[src/rtl/cam_capture_rgb444_pkg.sv]
// Shared geometry, pixel type and capture state encoding for the camera capture
// path. The video timing generator imports the same constants so the frame-buffer
// writer and reader agree on the layout (address = y*H_ACTIVE + x).
package cam_capture_rgb444_pkg;

    localparam int unsigned H_ACTIVE_DEF    = 320;
    localparam int unsigned V_ACTIVE_DEF    = 240;
    localparam int unsigned ADDR_W_DEF      = 17;
    localparam int unsigned SKIP_FRAMES_DEF = 2;
    localparam int unsigned FB_DEPTH        = H_ACTIVE_DEF * V_ACTIVE_DEF;

    typedef struct packed {
        logic [3:0] r;
        logic [3:0] g;
        logic [3:0] b;
    } rgb444_t;

    typedef enum logic [1:0] {
        StSkip,
        StWait,
        StCapture
    } cap_state_e;

    // a_bits = {A[7:4], A[2:0]}, b_bits = {B[7], B[4:1]} of an RGB565 byte pair.
    function automatic rgb444_t pack_rgb444(input logic [6:0] a_bits, input logic [4:0] b_bits);
        rgb444_t px;
        px.r = a_bits[6:3];
        px.g = {a_bits[2:0], b_bits[4]};
        px.b = b_bits[3:0];
        return px;
    endfunction

endpackage

[src/rtl/cam_capture_rgb444_if.sv]
// Camera input and frame-buffer write bundle.
//   cam_vsync/cam_href/cam_data : sensor side (into the capture block)
//   wr_en/wr_addr/wr_data       : frame-buffer write port (out of the capture block)
//   frame_done/frame_err        : end-of-frame strobe and integrity flag
// master = capture block, slave = sensor/frame-buffer side.
interface cam_capture_rgb444_if
    import cam_capture_rgb444_pkg::*;
#(
    parameter int unsigned ADDR_W = ADDR_W_DEF
) ();

    logic              cam_vsync;
    logic              cam_href;
    logic [7:0]        cam_data;
    logic              wr_en;
    logic [ADDR_W-1:0] wr_addr;
    logic [11:0]       wr_data;
    logic              frame_done;
    logic              frame_err;

    modport master (
        input  cam_vsync, cam_href, cam_data,
        output wr_en, wr_addr, wr_data, frame_done, frame_err
    );

    modport slave (
        output cam_vsync, cam_href, cam_data,
        input  wr_en, wr_addr, wr_data, frame_done, frame_err
    );

endinterface

[src/rtl/cam_capture_rgb444_sync_edge.sv]
// Registers a camera control input once (q_o) and flags its edges against a
// second register stage.
//   clk, rst : pixel clock, async active-high reset
//   d_i      : raw input
//   q_o      : first register stage
//   rise_o   : one-cycle pulse, q_o went 0->1
//   fall_o   : one-cycle pulse, q_o went 1->0
module cam_capture_rgb444_sync_edge (
    input  logic clk,
    input  logic rst,
    input  logic d_i,
    output logic q_o,
    output logic rise_o,
    output logic fall_o
);

    logic q_q, q_d;
    logic q2_q, q2_d;

    always_comb begin
        q_d  = d_i;
        q2_d = q_q;
    end

    always_ff @(posedge clk or posedge rst) begin
        if (rst) begin
            q_q  <= 1'b0;
            q2_q <= 1'b0;
        end else begin
            q_q  <= q_d;
            q2_q <= q2_d;
        end
    end

    assign q_o    = q_q;
    assign rise_o = q_q & ~q2_q;
    assign fall_o = ~q_q & q2_q;

endmodule

[src/rtl/cam_capture_rgb444.sv]
// OV7670-style RGB565 capture: pairs bytes into RGB444 pixels and writes them
// linearly into the frame buffer, with per-line/per-frame integrity checking.
//   clk, rst : camera PCLK, async active-high reset
//   bus      : master side of cam_capture_rgb444_if (sensor in, frame-buffer
//              write port, frame_done/frame_err out)
module cam_capture_rgb444
    import cam_capture_rgb444_pkg::*;
#(
    parameter int unsigned H_ACTIVE    = H_ACTIVE_DEF,
    parameter int unsigned V_ACTIVE    = V_ACTIVE_DEF,
    parameter int unsigned ADDR_W      = ADDR_W_DEF,
    parameter int unsigned SKIP_FRAMES = SKIP_FRAMES_DEF
) (
    input  logic                  clk,
    input  logic                  rst,
    cam_capture_rgb444_if.master  bus
);

    localparam int unsigned FbDepth = H_ACTIVE * V_ACTIVE;
    // One extra bit so the counter can reach FbDepth == 2**ADDR_W without wrapping.
    localparam logic [ADDR_W:0] FbDepthW = (ADDR_W + 1)'(FbDepth);
    localparam logic [15:0]     HActiveW = 16'(H_ACTIVE);
    localparam logic [9:0]      VActiveW = 10'(V_ACTIVE);
    localparam logic [7:0]      SkipTgt  = 8'(SKIP_FRAMES);

    logic vs_q, vs_rise, vs_fall;
    logic href_q, href_rise, href_fall;

    cam_capture_rgb444_sync_edge u_vs_edge (
        .clk    (clk),
        .rst    (rst),
        .d_i    (bus.cam_vsync),
        .q_o    (vs_q),
        .rise_o (vs_rise),
        .fall_o (vs_fall)
    );

    cam_capture_rgb444_sync_edge u_href_edge (
        .clk    (clk),
        .rst    (rst),
        .d_i    (bus.cam_href),
        .q_o    (href_q),
        .rise_o (href_rise),
        .fall_o (href_fall)
    );

    cap_state_e        state_q, state_d;
    logic [7:0]        data_q, data_d;
    logic [7:0]        skip_cnt_q, skip_cnt_d;
    logic [15:0]       pix_cnt_q, pix_cnt_d;
    logic [9:0]        line_cnt_q, line_cnt_d;
    logic [ADDR_W:0]   addr_q, addr_d;
    logic              phase_q, phase_d;
    logic [6:0]        a_bits_q, a_bits_d;
    logic              err_acc_q, err_acc_d;
    logic              wr_en_q, wr_en_d;
    logic [ADDR_W-1:0] wr_addr_q, wr_addr_d;
    rgb444_t           wr_data_q, wr_data_d;
    logic              frame_done_q, frame_done_d;
    logic              frame_err_q, frame_err_d;
    logic              line_end;
    logic              line_err;

    always_comb begin
        state_d      = state_q;
        data_d       = bus.cam_data;
        skip_cnt_d   = skip_cnt_q;
        pix_cnt_d    = pix_cnt_q;
        line_cnt_d   = line_cnt_q;
        addr_d       = addr_q;
        phase_d      = phase_q;
        a_bits_d     = a_bits_q;
        err_acc_d    = err_acc_q;
        wr_en_d      = 1'b0;
        wr_addr_d    = wr_addr_q;
        wr_data_d    = wr_data_q;
        frame_done_d = 1'b0;
        frame_err_d  = frame_err_q;
        line_end     = 1'b0;
        line_err     = 1'b0;

        unique case (state_q)
            StSkip: begin
                if (SkipTgt == 8'd0) begin
                    state_d = StWait;
                end else if (vs_rise) begin
                    skip_cnt_d = skip_cnt_q + 8'd1;
                    if (skip_cnt_d == SkipTgt) begin
                        state_d = StWait;
                    end
                end
            end

            StWait: begin
                if (vs_fall) begin
                    state_d    = StCapture;
                    addr_d     = '0;
                    line_cnt_d = '0;
                    pix_cnt_d  = '0;
                    phase_d    = 1'b0;
                    err_acc_d  = 1'b0;
                end
            end

            StCapture: begin
                // A vsync rise with href still high closes the line first, so the
                // line checks land in the accumulator before the frame snapshot.
                line_end = href_fall | (vs_rise & href_q);
                if (line_end) begin
                    if (phase_q || (pix_cnt_q != HActiveW)) begin
                        line_err = 1'b1;
                    end
                    err_acc_d = err_acc_q | line_err;
                    phase_d   = 1'b0;
                    pix_cnt_d = '0;
                    if (line_cnt_q != '1) begin
                        line_cnt_d = line_cnt_q + 10'd1;
                    end
                end else if (href_rise) begin
                    // Start of line: byte phase is 0 by construction; latch byte A.
                    a_bits_d = {data_q[7:4], data_q[2:0]};
                    phase_d  = 1'b1;
                end else if (href_q && !vs_q) begin
                    if (!phase_q) begin
                        a_bits_d = {data_q[7:4], data_q[2:0]};
                        phase_d  = 1'b1;
                    end else begin
                        phase_d = 1'b0;
                        if (pix_cnt_q != '1) begin
                            pix_cnt_d = pix_cnt_q + 16'd1;
                        end
                        if (addr_q < FbDepthW) begin
                            wr_en_d   = 1'b1;
                            wr_addr_d = addr_q[ADDR_W-1:0];
                            wr_data_d = pack_rgb444(a_bits_q, {data_q[7], data_q[4:1]});
                            addr_d    = addr_q + (ADDR_W + 1)'(1);
                        end else begin
                            // Frame overran the buffer: drop the pixel, never wrap.
                            err_acc_d = 1'b1;
                        end
                    end
                end

                if (vs_rise) begin
                    state_d      = StWait;
                    frame_done_d = 1'b1;
                    frame_err_d  = err_acc_d | (line_cnt_d != VActiveW);
                end
            end

            default: state_d = StSkip;
        endcase
    end

    always_ff @(posedge clk or posedge rst) begin
        if (rst) begin
            state_q      <= StSkip;
            data_q       <= '0;
            skip_cnt_q   <= '0;
            pix_cnt_q    <= '0;
            line_cnt_q   <= '0;
            addr_q       <= '0;
            phase_q      <= 1'b0;
            a_bits_q     <= '0;
            err_acc_q    <= 1'b0;
            wr_en_q      <= 1'b0;
            wr_addr_q    <= '0;
            wr_data_q    <= '0;
            frame_done_q <= 1'b0;
            frame_err_q  <= 1'b0;
        end else begin
            state_q      <= state_d;
            data_q       <= data_d;
            skip_cnt_q   <= skip_cnt_d;
            pix_cnt_q    <= pix_cnt_d;
            line_cnt_q   <= line_cnt_d;
            addr_q       <= addr_d;
            phase_q      <= phase_d;
            a_bits_q     <= a_bits_d;
            err_acc_q    <= err_acc_d;
            wr_en_q      <= wr_en_d;
            wr_addr_q    <= wr_addr_d;
            wr_data_q    <= wr_data_d;
            frame_done_q <= frame_done_d;
            frame_err_q  <= frame_err_d;
        end
    end

    assign bus.wr_en      = wr_en_q;
    assign bus.wr_addr    = wr_addr_q;
    assign bus.wr_data    = wr_data_q;
    assign bus.frame_done = frame_done_q;
    assign bus.frame_err  = frame_err_q;

endmodule
[src/flat_wrapper.sv]
// flat-port wrapper written by rule: the top's interface ports become plain ports
module cam_capture_rgb444_flat import cam_capture_rgb444_pkg::*;
#(
    parameter int unsigned H_ACTIVE    = H_ACTIVE_DEF,
    parameter int unsigned V_ACTIVE    = V_ACTIVE_DEF,
    parameter int unsigned ADDR_W      = ADDR_W_DEF,
    parameter int unsigned SKIP_FRAMES = SKIP_FRAMES_DEF
)
  (clk, rst, bus_cam_vsync, bus_cam_href, bus_cam_data, bus_wr_en, bus_wr_addr, bus_wr_data, bus_frame_done, bus_frame_err);
  cam_capture_rgb444_if #(.ADDR_W(ADDR_W)) bus_i ();
  input  logic clk;
  input  logic rst;
  input wire logic [$bits(bus_i.cam_vsync)-1:0] bus_cam_vsync;
  input wire logic [$bits(bus_i.cam_href)-1:0] bus_cam_href;
  input wire logic [$bits(bus_i.cam_data)-1:0] bus_cam_data;
  output wire logic [$bits(bus_i.wr_en)-1:0] bus_wr_en;
  output wire logic [$bits(bus_i.wr_addr)-1:0] bus_wr_addr;
  output wire logic [$bits(bus_i.wr_data)-1:0] bus_wr_data;
  output wire logic [$bits(bus_i.frame_done)-1:0] bus_frame_done;
  output wire logic [$bits(bus_i.frame_err)-1:0] bus_frame_err;
  assign bus_i.cam_vsync = bus_cam_vsync;
  assign bus_i.cam_href = bus_cam_href;
  assign bus_i.cam_data = bus_cam_data;
  assign bus_wr_en = bus_i.wr_en;
  assign bus_wr_addr = bus_i.wr_addr;
  assign bus_wr_data = bus_i.wr_data;
  assign bus_frame_done = bus_i.frame_done;
  assign bus_frame_err = bus_i.frame_err;
  cam_capture_rgb444 #(.H_ACTIVE(H_ACTIVE), .V_ACTIVE(V_ACTIVE), .ADDR_W(ADDR_W), .SKIP_FRAMES(SKIP_FRAMES)) u_core (.clk(clk), .rst(rst), .bus(bus_i));
endmodule
[config.mk]
export PLATFORM = ihp-sg13g2
export DESIGN_NAME = cam_capture_rgb444_flat
export DESIGN_NICKNAME = d
export VERILOG_FILES = /design/src/rtl/cam_capture_rgb444_pkg.sv /design/src/rtl/cam_capture_rgb444_if.sv /design/src/rtl/cam_capture_rgb444_sync_edge.sv /design/src/rtl/cam_capture_rgb444.sv /design/src/flat_wrapper.sv
export SDC_FILE = /design/constraint.sdc
export NUM_CORES = 1
export LEC_CHECK = 0
export BUFFER_PORTS_ARGS = -buffer_cell sg13g2_buf_2
export CORE_ASPECT_RATIO = 0.7
export CORE_MARGIN = 17
export CORE_UTILIZATION = 23
export DETAILED_ROUTE_END_ITERATION = 7
export SYNTH_ARGS = -nofsm -noshare
export SYNTH_HDL_FRONTEND = slang
export SYNTH_SLANG_ARGS = --single-unit
[constraint.sdc]
create_clock -name clk -period 4.6 [get_ports clk]
set_clock_uncertainty 0.15 [all_clocks]
set_input_delay 0.46 -clock clk [delete_from_list [all_inputs] [get_ports clk]]
set_output_delay 0.46 -clock clk [all_outputs]
set_load 0.1 [all_outputs]
==> impl_metrics.csv, run 1 <==
group,metric,value,unit
outcome,status,"finished with violations",
outcome,violations,"max-fanout violations",
pwr,p_int,1.98,mW
cells_and_area,drive_above_1_share,12.7,%
cts,postCtsSetupBuffers,0,
cells_and_area,syn_to_final_growth,11.9,%
floorplanning,tap_cells,0,
pwr,irDropWorstVdd,4.05,mV
cts,numCtsBuffers,17,
synthesis,syn_area_per_cell,19.4,um2
cts,postCtsHoldBufs,0,
cells_and_area,fill_cells,2718,
critical_path,path_max_fanout,8,
timing,fin_crit,1.97,ns
synthesis,ys.warnings.count,1,
timing,slew_viol_final,0,
cts,cts_tree,"built",
timing,finalHoldViolCount,0,
synthesis,syn_nets,493,
timing,setup_tns,0,ns
pwr,p_per_area,233,nW/um2
routing,vias,3559,
global_route,grt_overflow_total,0,
pwr,p_leak,1890,nW
critical_path,path_class,"reg2reg",
floorplanning,die_area,55600,um2
placement,dp_hpwl,11900,um
floorplanning,initial_core_util,23.4,%
routing,drtIter0Drc,171,
global_route,grt_max_degree,17,
timing,rsz0062_at_grt,"false",
critical_path,cpMostUsedCell,"buf_1",
routing,ant_nets,0,
critical_path,crit_path_top_delay_cell,"dfrbpq_1",
cts,htreeDepth,4,
routing,viasPerCell,6.45,
pwr,combPwrFrac,8.8,%
floorplanning,ios,44,
floorplanning,die_y,202,um
cts,clock_latency,0.30,ns
cts,cts_resized,0,
critical_path,cp_cell_sequence,"nand3b_1, or4_1, a21o_1, buf_1, buf_1, buf_1, buf_1, mux2_1",
timing,setup_viol,0,
pwr,pwr-share-clk,32.5,%
pwr,seqPwrFrac,58.7,%
cts,clockBufferDepth,2,
critical_path,worstSetupStartpointType,"flop",
synthesis,netlist_instances,481,
placement,preCtsSetupSlack,2.63,ns
critical_path,crit_required,4.63,ns
timing,post-route-period-util,42.8,%
cells_and_area,antenna_cells,0,
placement,port_buffers,43,
cts,cts.clk_slew.worst_paths,0.03,ns
flow_run,maxCapViolations,0,
synthesis,syn_area,9320,um2
routing,metal2_length,7000,um
timing,setup_ws,2.63,ns
placement,postPlaceCellArea,9660,um2
cells_and_area,nets,561,
synthesis,yosys_register_bits,107,
placement,gp_congestion,0.515,
critical_path,max_stage_delay,0.24,ns
pwr,swShare,18.4,%
cells_and_area,postLayoutCellArea,10400,um2
routing,drc,0,
worst_hold_path,min_path_type,"in2reg",
routing,dr_wl_metal3,8540,um
floorplanning,die_w,275,um
routing,drt-pass1-iter-count,4,
timing,slew_headroom,77.1,%
floorplanning,core,39900,um2
routing,routedWlPerCell,28.3,um
cts,cts_root_buf,"buf_8",
critical_path,end_kind,"flop",
synthesis,netlist-cell-type-count,34,
global_route,grt_pass1_vias,3893,
global_route,grt_pass1_wl,24900,um
global_route,grt_use_total,3.81,%
cts,cts.sinks,107,
timing,fanout_violations,1,
timing,worst_pin_slew,0.573,ns
routing,metal4_wirelength,60,um
critical_path,cp_data_arrival_time,2.00,ns
timing,fmax,0.508,GHz
pwr,switchingPower,448,uW
floorplanning,rows,44,
global_route,antenna_found_initial,0,
routing,routed_wl,15600,um
synthesis,ys_seq_area_share,56.2,%
[power by group through the flow]
stage / Clock [mW] / Combinational (mW) / Sequential [mW]
2_1_floorplan: 0 / 0.133 / 1.47
3_5_place_dp: 0 / 0.217 / 1.44
6_report: 0.789 / 0.214 / 1.43
5_1_grt: 0.834 / 0.237 / 1.43
4_1_cts: 0.801 / 0.216 / 1.43
3_3_place_gp: 0 / 0.213 / 1.44
[final cells by class]
class | count | area, um2 | area share [%]
clock inverters | 5 | 27.2 | 0.261
flip-flops and latches | 107 | 5240 | 50.2
clock buffers | 17 | 749 | 7.18
inverters | 19 | 116 | 1.11
repair buffers | 82 | 673 | 6.45
multi-input cells | 322 | 3630 | 34.8
[through the flow]
| stage | total power, mW | std cells | util (%) | hold slack [ns] |
|---|---|---|---|---|
| after floorplan | 1.60 | 481 | - | 0.0618 |
| after global placement | 1.65 | 530 | 24.2 | 0.102 |
| after detailed placement | 1.65 | 530 | 24.2 | 0.118 |
| after CTS | 2.44 | 552 | 26.1 | 0.0754 |
| after global routing | 2.50 | 552 | 26.1 | 0.0626 |
| final | 2.43 | 552 | 26.1 | 0.0958 |
[synth_stat cells]
cell	number	area share, %
dfrbpq_1	107	56
mux2_1	50	9.7
nor2_1	30	2.3
a21oi_1	26	2.5
o21ai_1	25	2.4
and2_1	24	2.3
nand3_1	24	2.3
buf_1	18	1.4
inv_1	18	1.1
nand2_1	17	1.3
nor3_1	17	1.7
nand2b_1	13	1.3
nand4_1	13	1.5
a22oi_1	9	1.0
and4_1	9	1.4
nor2b_1	9	0.88
and3_1	8	1.1
a21o_1	7	0.95
buf_2	7	0.68
nand3b_1	7	0.95
nor4_1	7	0.82
buf_4	5	0.78
nor3_2	5	0.88
xnor2_1	5	0.78
xor2_1	4	0.62
buf_8	3	0.76
or4_1	3	0.47
a221oi_1	2	0.31
nor4_2	2	0.47
or2_1	2	0.19
or3_1	2	0.27
a21oi_2	1	0.16
and4_2	1	0.18
inv_8	1	0.19
[routing by layer]
layer   global-route usage, %  vias up  share of wire, %
Metal4                      0        0              0.38
Metal5                      0        -                 0
Metal3                   7.56       10                55
Metal1                      -     1919                 -
Metal2                   7.66     1630                45
[worst paths after layout]
kind,from,to,slack [ns],depth (start not counted)
min in group asynchronous,rst,u_core.data_q[0]$_DFF_PP0_,0.30,2
min,bus_cam_data[4],u_core.data_q[4]$_DFF_PP0_,0.1,1
min reg2reg,u_core.u_href_edge.q_o$_DFF_PP0_,u_core.u_href_edge.q2_q$_DFF_PP0_,0.13,0
max,u_core.u_vs_edge.q_o$_DFF_PP0_,u_core.bus.wr_data[7]$_DFFE_PP0P_,2.63,8
max reg2reg,u_core.u_vs_edge.q_o$_DFF_PP0_,u_core.bus.wr_data[7]$_DFFE_PP0P_,2.63,8
max in group asynchronous,rst,u_core.skip_cnt_q[2]$_DFFE_PP0P_,3.02,6
[sequential cells by signal (all words and copies together), names as in the netlist, 2 cells and up]
signal and cells:
u_core.addr_q 18, u_core.bus.wr_addr 17, u_core.pix_cnt_q 16, u_core.bus.wr_data 12
u_core.line_cnt_q 10, u_core.data_q 8, u_core.skip_cnt_q 8, u_core.a_bits_q 7
u_core.state_q 2
[cell families after synthesis]
| family | after synthesis | share of synthesized area, % |
|---|---|---|
| multiplexers | 50 | 9.73 |
| AO/OA/AOI/OAI | 70 | 7.43 |
| flip-flops | 107 | 56.2 |
| buffers and inverters | 52 | 4.86 |
| AND/OR/NAND/NOR | 193 | 20.4 |
| XOR/XNOR | 9 | 1.40 |
[placed cells by master (no fill, tap or decap), drive strengths merged, types with 5 or more instances in the layout]
cell type,Yosys,layout
buf,33,99
and3,8,8
a22oi,9,9
nor2b,9,9
dfrbpq,107,107
and4,10,10
nor4,9,9
and2,24,24
o21ai,25,25
nand3b,7,7
mux2,50,50
nand3,24,24
nand2b,13,13
a21o,7,7
nor2,30,30
nor3,22,22
inv,19,24
xnor2,5,5
nand2,17,17
a21oi,27,27
nand4,13,13
[worst max-delay path, delay by kind of cell, from the launching register on]
family	cells	cell delay [ns]
mux	1	0.16
simple gates	2	0.45
flops	1	0.24
compound gates	1	0.17
buf+inv	4	0.67
(Power assumes the default switching activity.)
==> run 2, diff against run 1 <==
--- a/config.mk
+++ b/config.mk
@@ -5,6 +5,7 @@
 export SDC_FILE = /design/constraint.sdc
 export NUM_CORES = 1
 export LEC_CHECK = 0
+export ABC_AREA = 1
 export BUFFER_PORTS_ARGS = -buffer_cell sg13g2_buf_2
 export CORE_ASPECT_RATIO = 0.7
 export CORE_MARGIN = 17
==> constraint.sdc (replaced) <==
create_clock -name clk -period 1.9 [get_ports clk]
set_clock_uncertainty 0.15 [all_clocks]
set_input_delay 0.19 -clock clk [delete_from_list [all_inputs] [get_ports clk]]
set_output_delay 0.19 -clock clk [all_outputs]
set_load 0.1 [all_outputs]
==> run 2 against run 1 <==
The run still ends with max-fanout violations unresolved. Total power increased to 2.6 times the previous value. Worst hold slack got worse by 0.018 ns. Global-route usage decreased by 0.070 points. Sequential power increased by 150%. Synthesized cell count increased by 7.3%. Setup slack got worse by 2.5 ns. Routed wire length decreased by 5.0%. Clock power increased by 140%. Sequential share of layout area decreased by 0.69 points. Via count increased by 4.0%. Critical path type unchanged. Largest power group unchanged.
==> impl_metrics.csv, run 2 <==
group,metric,value,unit
cts,cts.clk_slew.worst_paths,0.03,ns
critical_path,worstReg2RegStart,"u_core.line_cnt_q[2]$_DFFE_PP0P_",
synthesis,yosys_register_bits,107,
synthesis,netlist_top_cells_count,"dfrbpq_1, nand2_1, inv_1",
outcome,status,"finished with violations",
synthesis,yosysMostFrequentCell,"dfrbpq_1",
timing,setup_tns,0,ns
critical_path,end_kind,"flop",
floorplanning,initial_core_util,23.4,%
cts,cts.sinks,107,
floorplanning,tap_cells,0,
placement,dp_hpwl,11300,um
routing,drtIter0Drc,138,
critical_path,worstSetupStartpointType,"flop",
critical_path,path_class,"reg2reg",
critical_path,path_max_fanout,4,
synthesis,syn_area_per_cell,17.3,um2
timing,rsz0062_at_grt,"true",
global_route,grt_max_degree,17,
flow_run,maxCapViolations,0,
timing,slew_headroom,88.0,%
cts,cts_root_buf,"buf_8",
synthesis,netlist-cell-type-count,27,
floorplanning,rows,43,
placement,dp.cells,597,
cts,clockBufferDepth,2,
timing,slew_viol_final,0,
critical_path,r2r_setup_slack,0.13,ns
cells_and_area,antenna_cells,0,
floorplanning,die_area,53600,um2
pwr,p_per_area,596,nW/um2
timing,finalHoldViolCount,0,
global_route,grt_pass1_vias,3978,
timing,whs,0.0777,ns
cts,htreeDepth,4,
timing,fanout_violations,1,
outcome,violations,"max-fanout violations",
global_route,antenna_found_initial,0,
timing,fin_crit,1.77,ns
floorplanning,die_w,270,um
synthesis,ys_seq_area_share,58.7,%
pwr,p_leak,1790,nW
routing,drc,0,
global_route,grt_overflow_total,0,
synthesis,syn_nets,528,
cts,cts_tree,"built",
timing,setup_viol,0,
routing,viasPerCell,5.83,
floorplanning,die_y,199,um
timing,worst_pin_slew,0.300,ns
routing,ant_nets,0,
routing,routedWlPerCell,23.3,um
synthesis,ys.warnings.count,1,
floorplanning,ios,44,
placement,port_buffers,43,
cells_and_area,postLayoutCellArea,10600,um2
cells_and_area,largest_register_ffs,18,
critical_path,cp_data_arrival_time,1.80,ns
cells_and_area,stdcell_count,635,
cells_and_area,largest-register,"u_core.addr_q",
routing,drt-pass1-iter-count,4,
routing,routed_wl,14800,um
global_route,grt_use_total,3.74,%
cells_and_area,drive_above_1_share,15.1,%
worst_hold_path,worstHoldStart,"u_core.u_vs_edge.q_o$_DFF_PP0_",
critical_path,startpoint,"u_core.line_cnt_q[2]$_DFFE_PP0P_",
cells_and_area,syn_to_final_growth,18.5,%
worst_hold_path,hold_path_depth,0,
global_route,grt_pass1_wl,24000,um
synthesis,synthFlopType,"dfrbpq_1",
synthesis,syn_area,8930,um2
synthesis,netlist_instances,516,
timing,fmax,0.564,GHz
worst_hold_path,min_path_type,"reg2reg",
cells_and_area,final_common_cell,"dfrbpq_1",
routing,vias,3703,
placement,gp_congestion,0.460,
synthesis,synthTopCellsByArea,"dfrbpq_1, nand2_1, o21ai_1",
pwr,irDropWorstVdd,12.7,mV
synthesis,synth.largest_area_cell,"dfrbpq_1",
worst_hold_path,hold_end,"u_core.u_vs_edge.q2_q$_DFF_PP0_",
critical_path,crit_required,1.92,ns
critical_path,timing.rr.end,"u_core.bus.frame_err$_DFFE_PP0P_",
placement,postPlaceCellArea,9560,um2
synthesis,netlist.area_leader.share,58.7,%
cts,clock_latency,0.29,ns
timing,post-route-period-util,93.4,%
cells_and_area,nets,644,
cells_and_area,final_cell_mix,"dfrbpq_1, nand2_1, inv_1",
critical_path,reg2regPathDepth,11,
floorplanning,core,38200,um2
cts,numCtsBuffers,17,
pwr,finalPower,6.31,mW
## run 2: changes by cell type after synthesis, moves of 7 or more
| cell | delta |
|---|---|
| and2_1 | -23 |
| nand2_2 | +22 |
| buf_2 | -7 |
| inv_1 | +44 |
| xnor2_1 | +9 |
| mux2_1 | -35 |
| and4_1 | -9 |
| nor3_1 | +7 |
| o21ai_1 | +16 |
| a22oi_1 | -7 |
| nand2_1 | +51 |
| nand2b_1 | -7 |
| nor2_1 | +20 |
## run 2: per-layer routing
layer	vias up	routed length, um	GRT usage, %
Metal1	2015	-	-
Metal5	-	0	0
Metal4	0	133	0
Metal3	32	7000	6.62
Metal2	1656	7700	8.55
## run 2: critical path, cell delays in order (launching register included)
cell and delay [ns]:
dfrbpq_1 0.19, inv_1 0.07, nor4_1 0.30, nand2_1 0.13
nor3_1 0.15, nand2_1 0.16, o21ai_1 0.09, nand2_1 0.08
nor2_1 0.10, nand3_1 0.09, nor2_1 0.07, a21oi_1 0.07
## run 2: how the worst max path moves through the flow
stage          cells past startpoint  slack [ns]                               end
6_report                          11        0.13  u_core.bus.frame_err$_DFFE_PP0P_
5_1_grt                           12       -0.05  u_core.pix_cnt_q[15]$_DFFE_PP0P_
4_1_cts                           14        0.08  u_core.bus.frame_err$_DFFE_PP0P_
3_5_place_dp                      14        0.09  u_core.bus.frame_err$_DFFE_PP0P_
3_3_place_gp                      10        0.16     u_core.addr_q[15]$_DFFE_PP0P_
2_1_floorplan                     12        0.05   u_core.pix_cnt_q[4]$_DFFE_PP0P_
## run 2: area by class of cell
class | count | area [um2]
Multi-Input combinational cell | 331 | 3190
Sequential cell | 107 | 5240
Clock inverter | 5 | 27.2
Clock buffer | 17 | 749
Fill cell | 2517 | 27600
Timing Repair Buffer | 113 | 1030
Inverter | 62 | 339
## run 2: logic make-up (layout without fill, tap and decap cells)
kind of cell | count (synthesis) | in the layout | synth area share [%]
buffers and inverters | 78 | 197 | 5.85
xor gates and xnor gates | 18 | 18 | 2.93
muxes | 15 | 15 | 3.05
and+or+nand+nor | 225 | 225 | 21.8
AOI/OAI and AO/OA | 73 | 73 | 7.70
DFF | 107 | 107 | 58.7
## run 2: stage by stage
step	setup WS, ns	utilization (%)
floorplan	0.0499	-
global placement	0.163	25.0
detailed placement	0.0891	25.0
CTS	0.0759	27.5
global route	-0.0452	27.7
finish	0.126	27.7
## run 2: power breakdown
group          switching [mW]  internal, mW
clock                   0.637          1.27
sequential              0.106          3.44
combinational           0.583         0.280
## run 2: timing repair
item | 4_1_cts | 5_1_grt
hold buffers | 10 | 0
setup buffers | 0 | 6
endpoints found under the hold margin | 10 | 0
setup endpoints to repair | 0 | 15
resized for setup | 0 | 6
==> run 3, diff against run 2 <==
--- a/config.mk
+++ b/config.mk
@@ -11,6 +11,7 @@
 export CORE_MARGIN = 17
 export CORE_UTILIZATION = 23
 export DETAILED_ROUTE_END_ITERATION = 7
+export PLACE_DENSITY = 0.41
 export SYNTH_ARGS = -nofsm -noshare
 export SYNTH_HDL_FRONTEND = slang
 export SYNTH_SLANG_ARGS = --single-unit
==> run 3 against run 2 <==
The flow still finishes with violations (max-fanout violations). Design area barely moved. Via count is 0.81% higher. Combinational power is 2.4% higher. Sequential cell count is the same. Critical path depth rose by 5. Worst hold slack gained 0.0087 ns. Setup slack gained 0.064 ns. Total power up 0.88%. Register-to-register slack better by 0.06 ns. Global-route usage increased by 0.20 points. Critical path type unchanged. Largest power group unchanged. Highest routed layer unchanged.
==> impl_metrics.csv, run 3 (synthesis results as in run 2) <==
group,metric,value,unit
pwr,irDropWorstVdd,9.26,mV
cells_and_area,final_common_cell,"dfrbpq_1",
pwr,p_int,5.00,mW
cts,cts_tree,"built",
global_route,grt_use_total,3.94,%
floorplanning,die_area,53600,um2
critical_path,crit_path_top_delay_cell,"dfrbpq_1",
timing,worst_pin_slew,0.446,ns
critical_path,cp_data_arrival_time,1.73,ns
critical_path,worstReg2RegStart,"u_core.u_vs_edge.q_o$_DFF_PP0_",
cells_and_area,syn_to_final_growth,18.6,%
cts,clockBufferDepth,2,
placement,postPlaceCellArea,9590,um2
critical_path,end_kind,"flop",
cells_and_area,largest_register_ffs,18,
flow_run,maxCapViolations,0,
routing,viasPerCell,5.91,
timing,fmax,0.584,GHz
timing,setup_viol,0,
global_route,grt-busiest-layer,"Metal2",
critical_path,startpoint,"u_core.u_vs_edge.q_o$_DFF_PP0_",
global_route,grt_max_degree,17,
routing,ant_nets,0,
pwr,p_per_area,601,nW/um2
critical_path,critPathBufInv,4,
cts,htreeDepth,4,
routing,vias,3733,
timing,fin_crit,1.71,ns
critical_path,max_stage_delay,0.21,ns
floorplanning,ios,44,
cells_and_area,largest-register,"u_core.addr_q",
critical_path,cp_cell_sequence,"inv_1, nor2_1, nand2_1, nand2_1, inv_1, nor2_2, inv_1, nor2_2, nand3_1, buf_1, nand2b_1, nand2_1, nor2_1, nand3_1, nor2_1, a21oi_1",
timing,finalHoldViolCount,0,
cells_and_area,postLayoutCellArea,10600,um2
cts,cts_root_buf,"buf_8",
outcome,violations,"max-fanout violations",
routing,drc,0,
timing,setup_tns,0,ns
critical_path,crit_required,1.92,ns
global_route,grtUsagemetal2,8.86,%
timing,post-route-period-util,90.0,%
timing,whs,0.0864,ns
floorplanning,initial_core_util,23.4,%
floorplanning,die_y,199,um
pwr,seqPwrFrac,55.7,%
placement,dp_hpwl,12000,um
placement,port_buffers,43,
routing,routedWlPerCell,24.7,um
cts,cts.sinks,107,
floorplanning,rows,43,
floorplanning,die_w,270,um
pwr,p_leak,1780,nW
critical_path,path_max_fanout,5,
floorplanning,tap_cells,0,
cells_and_area,drive_above_1_share,15.8,%
worst_hold_path,min_path_type,"reg2reg",
worst_hold_path,worstHoldStart,"u_core.u_vs_edge.q_o$_DFF_PP0_",
routing,routed_wl,15600,um
global_route,grt_pass1_wl,25200,um
cells_and_area,antenna_cells,0,
cells_and_area,nets,641,
critical_path,path_class,"reg2reg",
pwr,pwr-share-clk,30.4,%
floorplanning,core,38200,um2
timing,rsz0062_at_grt,"true",
pwr,combPwrFrac,13.9,%
pwr,switchingPower,1.37,mW
cts,numCtsBuffers,17,
cts,clock_latency,0.30,ns
pwr,finalPower,6.37,mW
outcome,status,"finished with violations",
global_route,grt_overflow_total,0,
global_route,metal3_usage,7.07,%
placement,gp_congestion,0.452,
routing,drtIter0Drc,81,
timing,fanout_violations,1,
routing,drt-pass1-iter-count,4,
global_route,grtUsagemetal4,0.0163,%
critical_path,cp_top_family,"simple AND/OR/NAND/NOR gates",
global_route,grt_pass1_vias,4044,
critical_path,worstSetupStartpointType,"flop",
cts,cts.clk_slew.worst_paths,0.03,ns
cells_and_area,fill_cells,2581,
cells_and_area,final_cell_mix,"dfrbpq_1, nand2_1, inv_1",
pwr,swShare,21.5,%
timing,slew_headroom,82.2,%
global_route,antenna_found_initial,0,
timing,slew_viol_final,0,
-- run 3: changes by cell type in the layout (fill, tap and decap cells not counted), sizes merged --
cell and change:
buf -3
-- run 3: worst paths after layout --
check	to	slack [ns]	cells after the start
worst max-delay path	u_core.bus.frame_err$_DFFE_PP0P_	0.19	16
worst min-delay path	u_core.u_vs_edge.q2_q$_DFF_PP0_	0.09	0
worst max register to register	u_core.bus.frame_err$_DFFE_PP0P_	0.19	16
worst min register to register	u_core.u_vs_edge.q2_q$_DFF_PP0_	0.09	0
max in group asynchronous	u_core.line_cnt_q[2]$_DFFE_PP0P_	1.05	4
min in group asynchronous	u_core.a_bits_q[1]$_DFFE_PP0P_	0.15	3
-- run 3: metrics by stage --
| step | setup slack, ns | utilization, % | std cells |
|---|---|---|---|
| 2_1_floorplan | 0.0499 | - | 516 |
| 3_3_place_gp | 0.107 | 25.1 | 598 |
| 3_5_place_dp | 0.0666 | 25.1 | 598 |
| 4_1_cts | 0.0496 | 27.5 | 630 |
| 5_1_grt | -0.0108 | 27.7 | 632 |
| 6_report | 0.189 | 27.7 | 632 |
-- run 3: layout make-up --
class | instances | area, um2 | area share [%]
Multi-Input combinational cell | 331 | 3210 | 30.3
Timing Repair Buffer | 110 | 1020 | 9.66
Clock buffer | 17 | 749 | 7.08
Sequential cell | 107 | 5240 | 49.5
Clock inverter | 5 | 27.2 | 0.257
Inverter | 62 | 341 | 3.22
-- run 3: power by group through the flow --
stage | Clock, mW | Sequential [mW] | Combinational, mW
after floorplan | 0 | 3.75 | 0.457
after global placement | 0 | 3.57 | 0.877
after detailed placement | 0 | 3.58 | 0.876
after CTS | 1.99 | 3.55 | 0.894
after global routing | 2.06 | 3.57 | 0.978
final | 1.94 | 3.54 | 0.884
-- run 3: repair_timing --
action / CTS / global route
gates resized for setup: 0 / 9
hold buffers: 10 / 0
endpoints found under the hold margin: 10 / 0
endpoints found under the setup margin: 0 / 8
setup buffers: 0 / 2
-- run 3: per-layer routing --
metal	up-vias	wire, um
Metal3	19	7580
Metal2	1704	7980
Metal1	2010	-
Metal4	0	77
Metal5	-	0
